## config.mk

```make
export PLATFORM = asap7
export DESIGN_NAME = hazard_ctrl
export DESIGN_NICKNAME = d
export VERILOG_FILES = /design/src/rtl/hazard_ctrl.sv
export SDC_FILE = /design/constraint.sdc
export NUM_CORES = 1
export LEC_CHECK = 0
export ABC_AREA = 0
export CAP_MARGIN = 25
export CELL_PAD_IN_SITES_DETAIL_PLACEMENT = 0
export CELL_PAD_IN_SITES_GLOBAL_PLACEMENT = 1
export CORE_ASPECT_RATIO = 0.5
export CORE_MARGIN = 1
export CORE_UTILIZATION = 46
export CORNER = TC
export CTS_BUF_LIST = BUFx4_ASAP7_75t_R BUFx8_ASAP7_75t_R
export CTS_CLUSTER_SIZE = 10
export DETAILED_ROUTE_END_ITERATION = 12
export DONT_BUFFER_PORTS = 1
export PLACE_DENSITY = 0.76
export SLEW_MARGIN = 20
export SYNTH_ARGS = -nofsm -noshare
export SYNTH_HDL_FRONTEND = slang
export SYNTH_SLANG_ARGS = --single-unit
```

## constraint.sdc

```tcl
# times in ps, capacitances in fF
create_clock -name clk -period 340 [get_ports clk]
set_clock_uncertainty 5 [all_clocks]
set_input_delay 51 -clock clk [delete_from_list [all_inputs] [get_ports clk]]
set_output_delay 51 -clock clk [all_outputs]
set_load 1 [all_outputs]
```

## src/rtl/hazard_ctrl.sv

```systemverilog
// hazard_ctrl: central stall/flush controller for the pipelined-plus-cache core.
// Drives enables and active-low flushes of the F/D, D/E, E/M and M/W registers.
// Outputs are combinational from the FSM state and the current hazard inputs.
module hazard_ctrl #(
  parameter int                    REG_ADDR_WIDTH = 5,
  parameter int                    SRC_WIDTH      = 2,
  parameter logic [SRC_WIDTH-1:0]  LOAD_SRC       = 2'b01,
  parameter int                    MUL_LATENCY    = 3,
  parameter int                    CNT_WIDTH      = 32
) (
  input  logic                      clk,
  input  logic                      rst_n,
  input  logic                      valid_d,
  input  logic [REG_ADDR_WIDTH-1:0] RS1_d,
  input  logic [REG_ADDR_WIDTH-1:0] RS2_d,
  input  logic                      valid_e,
  input  logic [REG_ADDR_WIDTH-1:0] Rd_e,
  input  logic                      RegWrite_e,
  input  logic [SRC_WIDTH-1:0]      ResultSrc_e,
  input  logic                      mul_sel_e,
  input  logic                      mispredict_e,
  input  logic                      icache_miss,
  input  logic                      dcache_miss,
  input  logic                      dcache_ready,
  output logic                      en_fd,
  output logic                      en_de,
  output logic                      en_em,
  output logic                      en_mw,
  output logic                      flush_fd_n,
  output logic                      flush_de_n,
  output logic                      flush_em_n,
  output logic                      flush_mw_n,
  output logic                      mul_busy,
  output logic [CNT_WIDTH-1:0]      stall_count
);

  typedef enum logic [1:0] {RUN, MUL_WAIT, MEM_WAIT} state_t;

  // Single-cycle multiplies never stall; longer ones preload the down-counter
  // so that it reaches zero on the release cycle.
  localparam bit         MUL_MULTI = (MUL_LATENCY > 1);
  localparam logic [3:0] MUL_INIT  = MUL_MULTI ? 4'(MUL_LATENCY - 2) : 4'd0;

  state_t     state, state_nxt;
  state_t     ret_state, ret_nxt;
  logic [3:0] mul_cnt, mul_cnt_nxt;

  logic mem_hz, mis_hz, mul_new, mul_hz, lu_hz;

  // Hazard detection, before prioritisation
  always_comb begin
    mem_hz  = (state == MEM_WAIT) || dcache_miss;
    mis_hz  = mispredict_e && valid_e;
    mul_new = (state == RUN) && valid_e && mul_sel_e && MUL_MULTI;
    mul_hz  = ((state == MUL_WAIT) && (mul_cnt != 4'd0)) || mul_new;
    lu_hz   = valid_e && valid_d && RegWrite_e && (ResultSrc_e == LOAD_SRC) &&
              (Rd_e != '0) && ((Rd_e == RS1_d) || (Rd_e == RS2_d));
  end

  // Priority encode hazards onto enables/flushes; reset holds everything in flush
  always_comb begin
    en_fd = 1'b1; en_de = 1'b1; en_em = 1'b1; en_mw = 1'b1;
    flush_fd_n = 1'b1; flush_de_n = 1'b1; flush_em_n = 1'b1; flush_mw_n = 1'b1;
    if (!rst_n) begin
      en_fd = 1'b0; en_de = 1'b0; en_em = 1'b0; en_mw = 1'b0;
      flush_fd_n = 1'b0; flush_de_n = 1'b0; flush_em_n = 1'b0; flush_mw_n = 1'b0;
    end else if (mem_hz) begin
      en_fd = 1'b0; en_de = 1'b0; en_em = 1'b0; en_mw = 1'b0;
      flush_mw_n = 1'b0;
    end else if (mis_hz) begin
      flush_fd_n = 1'b0; flush_de_n = 1'b0;
    end else if (mul_hz) begin
      en_fd = 1'b0; en_de = 1'b0; en_em = 1'b0;
      flush_em_n = 1'b0;
    end else if (lu_hz) begin
      en_fd = 1'b0; en_de = 1'b0;
      flush_de_n = 1'b0;
    end else if (icache_miss) begin
      en_fd = 1'b0;
      flush_fd_n = 1'b0;
    end
  end

  assign mul_busy = (state == MUL_WAIT);

  // Next-state logic; the mul leaves E on the release edge, so RUN is safe to re-enter
  always_comb begin
    state_nxt   = state;
    ret_nxt     = ret_state;
    mul_cnt_nxt = mul_cnt;
    unique case (state)
      RUN: begin
        if (dcache_miss) begin
          state_nxt = MEM_WAIT;
          ret_nxt   = RUN;
        end else if (valid_e && mul_sel_e && MUL_MULTI && !mispredict_e) begin
          state_nxt   = MUL_WAIT;
          mul_cnt_nxt = MUL_INIT;
        end
      end
      MUL_WAIT: begin
        if (dcache_miss) begin
          state_nxt = MEM_WAIT;
          ret_nxt   = MUL_WAIT;
        end else if (mul_cnt != 4'd0) begin
          mul_cnt_nxt = mul_cnt - 4'd1;
        end else begin
          state_nxt = RUN;
        end
      end
      MEM_WAIT: begin
        if (dcache_ready) state_nxt = ret_state;
      end
      default: state_nxt = RUN;
    endcase
  end

  // FSM state, return state and multiplier down-counter
  always_ff @(posedge clk or negedge rst_n) begin
    if (!rst_n) begin
      state     <= RUN;
      ret_state <= RUN;
      mul_cnt   <= 4'd0;
    end else begin
      state     <= state_nxt;
      ret_state <= ret_nxt;
      mul_cnt   <= mul_cnt_nxt;
    end
  end

  // Free-running count of fetch-stalled cycles, wraps naturally
  always_ff @(posedge clk or negedge rst_n) begin
    if (!rst_n)      stall_count <= '0;
    else if (!en_fd) stall_count <= stall_count + {{(CNT_WIDTH-1){1'b0}}, 1'b1};
  end

endmodule

```

==> run summary, run 1 <==
The flow ran to the end, and the final reports show no timing, DRC or antenna violations. The kind of capture point of the worst setup path was a flip-flop. The die boundary height was 8.04 um. The average instance in the mapped netlist occupies 0.146 um2. After floorplanning, the core was divided into 22 placement rows. The DRC violation count after routing is 0.

The first routing iteration left 25 violations. By area, the combinational part of the netlist is dominated by simple AND/OR/NAND/NOR gates. The logs give 3890 uV for the largest vdd supply drop and 15.9% for the proportion of power drawn by the clock network.

TritonCTS built the clock tree. The total count of max-transition violations in the final report is 0. Cells with a size suffix above 1 make up 33.2% of the layout.

The worst reg-to-reg path cell count works out to 6. The number of gates on the worst path with buffers counted is 6, and the area of the multi-input gates is 16.3 um2. Along the worst path, the maximum fanout reaches 7.

Following the worst setup path forward leads to its endpoint at stall_count[29]$_DFFE_PN0N_. STA puts the critical path data arrival time at 373 ps. The start point of the worst hold path is dcache_miss.

Entering global routing, the biggest net connects 40 pins. After routing the design area is 39.5 um2. The synthesis warning total is 1, and the final layout net count is 327. Dividing total power by cell area gives a power density of 12600 mW/mm2.

For this configuration, the core starts out at a cell density of 46.8%. The tightest hold path in the finished design has a slack of 10.4 ps. The tools report the static leakage power as 30.1 nW. The H-tree generated during clock tree synthesis spans 2 levels. The dominant cell type by count on the critical path is OR4x1_ASAP7_75t_R. The data required time at the worst endpoint was 374 ps; the first-pass GRT wire length was 1.03 mm. Synthesis inferred 39 register bits. The overall power after layout was 0.000498 W; the weighted congestion reported at the end of routability-driven placement was 0.557.

The tree is rooted in a BUFx4_ASAP7_75t_R. The total wire length after detailed routing is 621 um, and the instance area at placement is 37.9 um2. The achievable clock frequency is 2.95 GHz, and the vias per cell is 6.57. The synthesized netlist devotes 22.2% of its cell area to simple gates.

The count of input and output buffers works out to 0. The run gives 2 as the largest buffer count on any clock path. Startpoint of the most critical register-to-register path: stall_count[12]$_DFFE_PN0N_. The number of max-capacitance violations reported was 0; the boundary pin count was 68. For this run, the detailed router's first-pass iteration total came to 2. The cell class contributing the biggest share of worst-path delay is simple AND/OR/NAND/NOR gates. Before CTS, the worst setup slack after placement is -10.6 ps. The terminus of the critical flop-to-flop path is stall_count[29]$_DFFE_PN0N_. Area enclosed by the die boundary: 113 um2. Setup repair after global routing could not meet its margin everywhere. Number of cells produced by synthesis: 230. The logs give 46.8% for the power share of the combinational group and 25 for the number of different library cells in the post-synthesis netlist. 0 antenna diodes ended up in the layout. The detail-routed net length per standard cell is 1.80 um, and the headroom to the max-slew limit is 44.5%. The worst path uses 99.8% of the clock period. The number of buffers and inverters on the critical path is 0. Across all register-to-register paths, the minimum setup slack is 0.6 ps. The run gives 0 ps as the sum of negative setup slack. Clock latency on the worst-skew pair, taken at its later pin, is 56 ps. The adder-cell area share of the yosys netlist was 0%. Setup violations remaining at the end of the flow were counted as 0. The compound-gate portion of the synthesized area was 9.01%. The run gives 0 as the number of nets with antenna violations after detailed routing. Setup slack closes at 0.633 ps. The clock slew at the register clock pins of the worst setup and hold paths is 21 ps, and the delay of the slowest critical-path stage is 63 ps. Registers take 14.8 um2. The tools report the first element of the critical path as stall_count[12]$_DFFE_PN0N_. Internal power component: 0.000324 W.

In this run the worst hold path is classified as in2reg. The clock net in this run drives a total of 39 sinks. Walking the worst path, the cells encountered are OR5x1 -> OR4x1 -> OR4x1 -> OR4x2 -> OR4x1 -> XNOR2x1.

The logs give 0.000174 W for the switching power and 37.3% for the share of total power in sequential cells. The xor/xnor cell area share of the yosys netlist is 17.5%. Across all layers, the routed design uses 2267 vias. The final critical delay including setup and external delays was 339 ps.

The growth of design area from synthesis to finish is 18.0%, and the transition at the pin with the smallest max-transition slack is 178 ps. The logs give 71.5 um2 for the core box area and 0 for the final-report hold violation count. The startpoint kind of the worst setup timing path is a flip-flop. The share of the Yosys chip area taken by registers is 44.1%. The area of the mapped netlist was 33.5 um2. The slowest stage of the critical path is the DFFASRHQNx1_ASAP7_75t_R cell. Counting the fill cells in the layout gives 407. In this run, CTS created clock tree buffers numbering 5.

For the sum of net half-perimeters after detailed placement, the log shows 469 um. In the layout the commonest cells are INVx1_ASAP7_75t_R, DFFASRHQNx1_ASAP7_75t_R, TIEHIx1_ASAP7_75t_R. Global routing used 7.00% of the available tracks across all layers. The via count of the first global-routing pass is 2208. By startpoint and endpoint, the worst setup path is classified as reg2reg. The net switching fraction of the power came out at 34.9%. In this run the horizontal extent of the chip is 14.1 um. The total overflow reported by the global router was 0.
[flip-flops by register name (all words and copies together) (netlist names)]
signal / count
state: 2
mul_cnt: 4
stall_count: 32
ret_state: 1
[how the worst min path moves through the flow]
stage / endpoint / slack (ps) / cells past startpoint
floorplan: mul_cnt[0]$_DFFE_PN0P_ / 25 / 0
global placement: mul_cnt[2]$_DFFE_PN0P_ / 26 / 0
detailed placement: mul_cnt[2]$_DFFE_PN0P_ / 25 / 0
CTS: ret_state[0]$_DFFE_PN0P_ / 9 / 2
global route: ret_state[0]$_DFFE_PN0P_ / 8 / 2
finish: ret_state[0]$_DFFE_PN0P_ / 10 / 2
[worst register-to-register path, stage by stage (launching register included)]
cell and delay, ps:
DFFASRHQNx1_ASAP7_75t_R 63, OR5x1_ASAP7_75t_R 55, OR4x1_ASAP7_75t_R 40, OR4x1_ASAP7_75t_R 43, OR4x2_ASAP7_75t_R 57, OR4x1_ASAP7_75t_R 46, XNOR2x1_ASAP7_75t_R 14
[metal layers]
layer | up-vias | wire (um) | global-route usage [%]
M7 | - | 0 | 0
M6 | 0 | 0 | 0
M5 | 0 | 20 | 1.86
M4 | 32 | 96 | 5.17
M3 | 158 | 279 | 13.4
M2 | 1230 | 225 | 14.2
M1 | 847 | - | -
[cells in the mapped netlist]
| cell type | number | area, um2 |
|---|---|---|
| OR4x1_ASAP7_75t_R | 17 | 1.74 |
| XNOR2x1_ASAP7_75t_R | 6 | 1.05 |
| OA211x2_ASAP7_75t_R | 3 | 0.350 |
| OAI21x1_ASAP7_75t_R | 7 | 0.816 |
| AND4x1_ASAP7_75t_R | 2 | 0.204 |
| OR4x2_ASAP7_75t_R | 2 | 0.233 |
| BUFx3_ASAP7_75t_R | 1 | 0.0875 |
| OR3x1_ASAP7_75t_R | 23 | 2.01 |
| AND5x1_ASAP7_75t_R | 1 | 0.117 |
| XNOR2x2_ASAP7_75t_R | 20 | 3.21 |
| OR5x1_ASAP7_75t_R | 4 | 0.467 |
| TIEHIx1_ASAP7_75t_R | 1 | 0.0437 |
| NAND3x1_ASAP7_75t_R | 2 | 0.321 |
| BUFx2_ASAP7_75t_R | 7 | 0.510 |
| NAND2x1_ASAP7_75t_R | 11 | 0.962 |
| AND2x2_ASAP7_75t_R | 9 | 0.787 |
| AND3x1_ASAP7_75t_R | 1 | 0.0875 |
| NOR2x1_ASAP7_75t_R | 3 | 0.262 |
| AOI21x1_ASAP7_75t_R | 4 | 0.467 |
| OA21x2_ASAP7_75t_R | 11 | 1.12 |
| XOR2x2_ASAP7_75t_R | 10 | 1.60 |
| OR2x2_ASAP7_75t_R | 3 | 0.262 |
| DFFASRHQNx1_ASAP7_75t_R | 39 | 14.8 |
| AO21x1_ASAP7_75t_R | 3 | 0.262 |
| INVx1_ASAP7_75t_R | 40 | 1.75 |
[area by class of cell]
| cell class | count | share of cell area (%) |
|---|---|---|
| multi-input cells | 142 | 41.3 |
| clock buffers | 6 | 1.55 |
| tie cells | 39 | 4.32 |
| repair buffers | 33 | 7.34 |
| inverters | 40 | 4.46 |
| well taps | 44 | 3.25 |
| clock inverters | 2 | 0.369 |
| flip-flops and latches | 39 | 37.4 |
[power by group through the flow]
stage / clock network, W / registers, W / logic, W
floorplan: 0 / 0.000200 / 0.000154
global placement: 0 / 0.000189 / 0.000215
detailed placement: 0 / 0.000189 / 0.000216
CTS: 0.0000815 / 0.000186 / 0.000234
global route: 0.0000851 / 0.000187 / 0.000244
finish: 0.0000794 / 0.000186 / 0.000233
[through the flow]
| step | utilization, % | std cells |
|---|---|---|
| 2_1_floorplan | - | 268 |
| 3_3_place_gp | 52.9 | 327 |
| 3_5_place_dp | 52.9 | 327 |
| 4_1_cts | 55.3 | 345 |
| 5_1_grt | 55.3 | 345 |
| 6_report | 55.3 | 345 |
[cells by family (layout without fill, tap and decap cells)]
group                     Yosys count  in the layout
xor gates and xnor gates           36             36
AOI/OAI and AO/OA                  28             28
DFF                                39             39
buffers and inverters              48             81
and+or+nand+nor                    78             78
other                               1             39
[timing repair]
item	4_1_cts	5_1_grt
setup buffers	7	0
cloned	0	0
gates resized for setup	3	0
pin swaps	6	6
setup endpoints to repair	6	6
hold buffers	3	0
endpoints found under the hold margin	40	0
(Power assumes the default switching activity.)
==> inputs of run 2 (changes only) <==
Settings changed: RECOVER_POWER set to 50.
==> run summary, run 2 (synthesis gave the netlist of run 1 again) <==
The flow ran to the end, and the final reports show no timing, DRC or antenna violations. Worst reg-to-reg path cell count: 6 (unchanged). The worst setup path category is reg2reg. Clock tree synthesis selected as its root buffer the cell BUFx4_ASAP7_75t_R. The total overflow reported by the global router is 0 (unchanged), and the number of cell rows is 22 (unchanged). The run gives 0 (unchanged) as the total count of max-transition violations in the final report.

TritonCTS built the clock tree. The detail-routed net length per standard cell was 1.80 um (+0.16%); the final-report hold violation count was 0 (unchanged). The clock latency on the worst-skew pair was 56 ps (about the same); the delay of the slowest critical-path stage was 63 ps (about the same). The tools report the area enclosed by the die boundary as 113 um2 (unchanged).

The highest layer touched by signal routing is M5. The DRC violation count after routing is 0 (unchanged). The largest vdd supply drop is 3870 uV (-0.48%), and the number of flip-flops in the largest register is 32 (unchanged). The die boundary height came out at 8.04 um (unchanged).

Number of diodes added for antenna fixing: 0 (unchanged). Counting stages on the worst path, the most repeated cell is OR4x1_ASAP7_75t_R. In this run the critical register-to-register path is launched from stall_count[12]$_DFFE_PN0N_. The width of the die works out to 14.1 um (unchanged). The logs give 96 um (unchanged) for the M4 wire length and 46.8% (unchanged) for the effective utilization at floorplan. The achievable clock frequency is 2.95 GHz (unchanged), and the number of buffer and inverter instances along the worst setup path is 0 (unchanged).

The static leakage power was 30.0 nW (-0.25%). The final clock period utilization by the worst path was 99.8% (about the same); the transition at the pin with the smallest max-transition slack was 178 ps (unchanged). The clock slew at the register clock pins of the worst setup and hold paths was 21 ps (about the same).

Number of max-capacitance violations reported: 0 (unchanged). The tools report the weighted congestion reported at the end of routability-driven placement as 0.557 (unchanged). Among cell families on the critical path, the largest total delay comes from simple AND/OR/NAND/NOR gates.

The via count of the first global-routing pass came out at 2208 (unchanged). The tools report the violation count after the first detailed-routing iteration as 25 (unchanged). The highest-delay cell along the critical path is DFFASRHQNx1_ASAP7_75t_R. The final critical delay including setup and external delays is 339 ps (-0.000527 ps), and the vias per cell is 6.57 (unchanged). The highest fanout seen on the critical path came out at 7 (unchanged). Clock buffer count from CTS: 5 (unchanged).

The tools report the headroom to the max-slew limit as 44.5% (unchanged). The tools report the overall via count from detail_route as 2267 (unchanged). The largest buffer count on any clock path came out at 2 (unchanged).

Number of gates on the worst path with buffers counted: 6 (unchanged). More flip-flops sit in one register than any other, and that register is stall_count. H-tree depth: 2 (unchanged).

In the layout the commonest cells are INVx1_ASAP7_75t_R, DFFASRHQNx1_ASAP7_75t_R, TIEHIx1_ASAP7_75t_R. Share of cells above drive strength 1: 33.2% (unchanged). The ratio of total power to cell area was 12600 mW/mm2 (-0.14%); the M2 layer wirelength in the final routing was 225 um (unchanged). The final layout net count is 327 (unchanged). The detailed-routing iteration count for the pre-antenna-repair pass is 2 (unchanged), and the hold-critical path depth is 2 (unchanged).

The tools report the first-pass GRT wire length as 1.03 mm (unchanged). The data required time at the worst endpoint came out at 374 ps (about the same). The maximum number of pins on one net before global-route repair came out at 40 (unchanged).

The core box area was 71.5 um2 (unchanged); the number of cells in the finished layout apart from fillers was 345 (unchanged). The logs give 280 um (+0.36%) for the detailed-routed wire length on M3 and 39 (unchanged) for the number of sinks on the clock net. First element of the critical path: stall_count[12]$_DFFE_PN0N_. In the final layout, the registers with the most flip-flops are stall_count: 32 flops, mul_cnt: 4 flops, state: 2 flops. The worst setup path is launched from a flip-flop.

The worst endpoint data arrival time is 373 ps (about the same). The worst hold path class is in2reg. The combined global-route utilization of all metal layers came out at 7.00% (unchanged). The boundary pin count came out at 68 (unchanged). The number of setup violations in the final report is 0 (unchanged), and the growth of design area from synthesis to finish is 17.9% (about the same).

The critical path goes through OR5x1 -> OR4x1 -> OR4x1 -> OR4x2 -> OR4x1 -> XNOR2x1. The worst hold path begins at dcache_miss. The count of input and output buffers is 0 (unchanged).

The run gives 327 (unchanged) as the instance count after placement with tap cells included. The kind of capture point of the worst setup path was a flip-flop. Setup repair after global routing could not meet its margin everywhere. The run gives 469 um (unchanged) as the sum of net half-perimeters after detailed placement. The total wire length after detailed routing was 622 um (+0.16%); the number of nets with antenna violations after detailed routing was 0 (unchanged).

The sum of negative setup slack was 0 ps (unchanged).
==> run 2: cell types whose count changed in the layout (fill, tap and decap cells not counted) <==
cell,previous run,this run
BUFx2_ASAP7_75t_R,3,5
BUFx3_ASAP7_75t_R,29,27
==> run 2: where the power goes <==
part | internal [W] | switching (W) | leakage (nW)
Sequential | 0.000166 | 0.0000191 | 7.23
Combinational | 0.000123 | 0.000109 | 21.9
Clock | 0.0000340 | 0.0000454 | 0.870
Total | 0.000323 | 0.000174 | 30.0
==> run 2: metal layers <==
metal	track usage (%)	up-vias
M2	14.2	1230
M1	-	847
M7	0	-
M5	1.86	0
M3	13.4	158
M6	0	0
M4	5.17	32
==> run 2: final cells by class <==
class / count / area, um2
well taps: 44 / 1.28
flip-flops and latches: 39 / 14.8
clock inverters: 2 / 0.146
inverters: 40 / 1.76
repair buffers: 33 / 2.87
clock buffers: 6 / 0.612
tie cells: 39 / 1.71
multi-input cells: 142 / 16.3
fillers: 408 / 32.0
==> run 2: timing repair <==
item                       in CTS  in global routing
pin swaps                       6                  6
hold buffers                    3                  0
setup buffers                   7                  0
hold endpoints to repair       40                  0
setup endpoints to repair       6                  6
gates resized for setup         3                  0
==> run 2: path summary, 6_finish.rpt <==
check	slack (ps)	to
setup / recovery	0.6	stall_count[29]$_DFFE_PN0N_
hold / removal	11	ret_state[0]$_DFFE_PN0P_
setup reg to reg	0.6	stall_count[29]$_DFFE_PN0N_
hold reg to reg	64	stall_count[31]$_DFFE_PN0N_
max in group asynchronous	273	ret_state[0]$_DFFE_PN0P_
min in group asynchronous	16	mul_cnt[2]$_DFFE_PN0P_
==> run 2: metrics by stage <==
stage	power, W	hold slack, ps	worst slack [ps]	instance area (um2)	utilization (%)
final	0.000497	10.7	0.633	39.5	55.2
after global routing	0.000516	7.73	-9.84	39.5	55.2
after CTS	0.000501	8.57	-0.260	39.5	55.3
after detailed placement	0.000405	25.4	-10.6	37.9	52.9
after global placement	0.000403	25.6	-4.68	37.9	52.9
after floorplan	0.000353	24.8	-41.2	35.2	-
==> inputs of run 3 (changes only) <==
Settings changed: CORE_ASPECT_RATIO 0.5 to 0.8.
==> run summary, run 3 (synthesis gave the netlist of run 1 again) <==
The flow ran to the end, and the final reports show no timing, DRC or antenna violations. The tools report the worst-case register-to-register setup slack as 1 ps (about the same). Maximum number of pins on one net before global-route repair: 40 (unchanged). The leading cell type in the layout, fill and taps excluded was INVx1_ASAP7_75t_R. The worst reg-to-reg path cell count came out at 6 (unchanged). The total count of max-transition violations in the final report is 0 (unchanged). Dominant cell type by count on the critical path: OR4x1_ASAP7_75t_R. The run gives 4460 uV (+15%) as the largest vdd supply drop.

The highest fanout seen on the critical path came out at 7 (unchanged). The area growth from synthesis to layout is 19.0%. The combined global-route utilization of all metal layers came out at 6.91% (-0.094 points). The setup path with the least slack is of type reg2reg.

The number of fill cells in the layout was 383 (-6.1%). The tools report the number of nets with antenna violations after detailed routing as 0 (unchanged). The final clock period utilization by the worst path came out at 99.7% (about the same). The run gives 30.2 nW (+0.62%) as the static leakage power. The ratio of total power to cell area is 12700 mW/mm2 (+0.63%), and the overall via count from detail_route is 2270 (+0.13%). Counting flops per register, the top entry is stall_count. The data required time at the worst endpoint was 373 ps (about the same); the transition at the pin with the smallest max-transition slack was 172 ps (-5.99 ps). The count of input and output buffers was 0 (unchanged); the worst endpoint data arrival time was 372 ps (about the same). The M4 capacity usage during global routing was 2.57% (-2.6 points); the final-report hold violation count was 0 (unchanged). The clock buffer count from CTS came out at 5 (unchanged).

The number of cells in the finished layout apart from fillers is 355 (+2.9%), and the width of the die is 11.5 um (-18%). The number of setup violations in the final report is 0 (unchanged), and the number of flip-flops in the largest register is 32 (unchanged). Fraction of M2 tracks used by global routing: 16.0% (+1.8 points). For the sum of net half-perimeters after detailed placement, the log shows 477 um (+1.7%).

The worst setup path is launched from a flip-flop. In the layout the commonest cells are INVx1_ASAP7_75t_R, DFFASRHQNx1_ASAP7_75t_R, TIEHIx1_ASAP7_75t_R. TritonCTS built the clock tree.

The layer carrying the most global-route usage is M2. The violation count after the first detailed-routing iteration is 86 (+240%), and the largest buffer count on any clock path is 2 (unchanged). Delay of the slowest critical-path stage: 63 ps (about the same). The critical path goes through OR5x1 -> OR4x1 -> OR4x1 -> OR4x2 -> OR4x1 -> XNOR2x1. The tools report the first-pass GRT wire length as 982 um (-4.5%). The run gives 0 (unchanged) as the DRC violation count after routing. The clock slew at the register clock pins of the worst setup and hold paths works out to 22 ps (about the same).

Setup repair after global routing could not meet its margin everywhere. The largest registers in the layout are stall_count: 32 flops, mul_cnt: 4 flops, state: 2 flops. The vias per cell works out to 6.39 (-2.7%). The headroom to the max-slew limit came out at 46.4% (+1.9 points).

The M3 layer usage reported by global route is 13.0% (-0.31 points). CTS placed an instance of BUFx4_ASAP7_75t_R at the clock tree root. The final layout net count is 327 (unchanged), and the total overflow reported by the global router is 0 (unchanged). The final critical delay including setup and external delays is 339 ps (-0.319 ps), and the clock latency on the worst-skew pair is 55 ps (about the same). The detail-routed net length per standard cell was 1.74 um (-3.6%). The hold-critical path depth was 2 (unchanged). The post-layout utilization of the core came out at 57.5% (+2.3 points). The tools report the detailed-routing iteration count for the pre-antenna-repair pass as 2 (unchanged). The logs give 111 um2 (-1.7%) for the area enclosed by the die boundary and 69.3 um2 (-3.1%) for the core box area.

The weighted congestion reported at the end of routability-driven placement was 0.526 (-5.5%). The tools report the via count of the first global-routing pass as 2121 (-3.9%). The achievable clock frequency came out at 2.95 GHz (about the same). Share of cells above drive strength 1: 33.2% (unchanged).

In this run the worst hold path is classified as in2reg. The die boundary height was 9.63 um (+20%); the number of diodes added for antenna fixing was 0 (unchanged). The worst setup path is captured at a flip-flop. The total wire length after detailed routing was 617 um (-0.80%). For the number of cell rows, the log shows 27 (+23%). The effective utilization at floorplan was 48.4% (+1.5 points); the H-tree depth was 2 (unchanged).

The tools report the instance count after placement with tap cells included as 337 (+3.1%). Among all stages on the critical path, the largest delay is contributed by DFFASRHQNx1_ASAP7_75t_R. For the number of max-capacitance violations reported, the log shows 0 (unchanged). The run gives 68 (unchanged) as the boundary pin count. Number of sinks on the clock net: 39 (unchanged).
==> run 3: final timing paths <==
kind / from / to
setup / recovery: stall_count[12]$_DFFE_PN0N_ / stall_count[31]$_DFFE_PN0N_
hold / removal: dcache_miss / ret_state[0]$_DFFE_PN0P_
setup reg to reg: stall_count[12]$_DFFE_PN0N_ / stall_count[31]$_DFFE_PN0N_
hold reg to reg: mul_cnt[3]$_DFFE_PN0P_ / mul_cnt[3]$_DFFE_PN0P_
max in group asynchronous: rst_n / stall_count[4]$_DFFE_PN0N_
min in group asynchronous: rst_n / stall_count[20]$_DFFE_PN0N_
==> run 3: worst max-delay path, delay by kind of cell, from the launching register on <==
family / cells / cell delay [ps]
DFF: 1 / 63
xor gates and xnor gates: 1 / 14
and+or+nand+nor: 5 / 240
==> run 3: metal layers <==
metal	wire [um]	vias up
M7	0	-
M6	0	0
M5	41	0
M4	49	57
M3	282	140
M2	243	1226
M1	-	847
==> run 3: cell type report <==
cell class / instances / area [um2] / share of cell area (%)
clock inverter: 1 / 0.0583 / 0.146
tie: 39 / 1.71 / 4.28
tap: 54 / 1.57 / 3.95
inverter: 40 / 1.75 / 4.39
multi-input combinational: 142 / 16.3 / 41.0
clock buffer: 7 / 0.714 / 1.79
timing repair buffer: 33 / 2.93 / 7.35
sequential: 39 / 14.8 / 37.1
==> run 3: repair_timing <==
action,in CTS,in global routing
gates resized for setup,0,1
hold endpoints to repair,40,0
cloned,0,0
hold buffers,3,0
pin swaps,4,5
setup buffers,2,5
setup endpoints to repair,5,9
==> run 3: stage by stage <==
| stage | worst slack, ps | hold WS (ps) | instance area (um2) | setup TNS [ps] | power (W) |
|---|---|---|---|---|---|
| detailed placement | -6.11 | 25.5 | 38.3 | -15.9 | 0.000409 |
| floorplan | -41.2 | 24.8 | 35.2 | -250 | 0.000353 |
| global route | -6.06 | 9.09 | 39.9 | -16.7 | 0.000523 |
| finish | 0.953 | 11.0 | 39.9 | 0 | 0.000504 |
| global placement | -0.220 | 25.5 | 38.3 | -0.320 | 0.000409 |
| CTS | -1.84 | 9.41 | 39.4 | -4.34 | 0.000497 |
==> run 3: report_power, final <==
part,internal (W),switching (W)
Sequential,0.000166,0.0000185
Clock,0.0000377,0.0000425
Combinational,0.000127,0.000112
Total,0.000331,0.000173
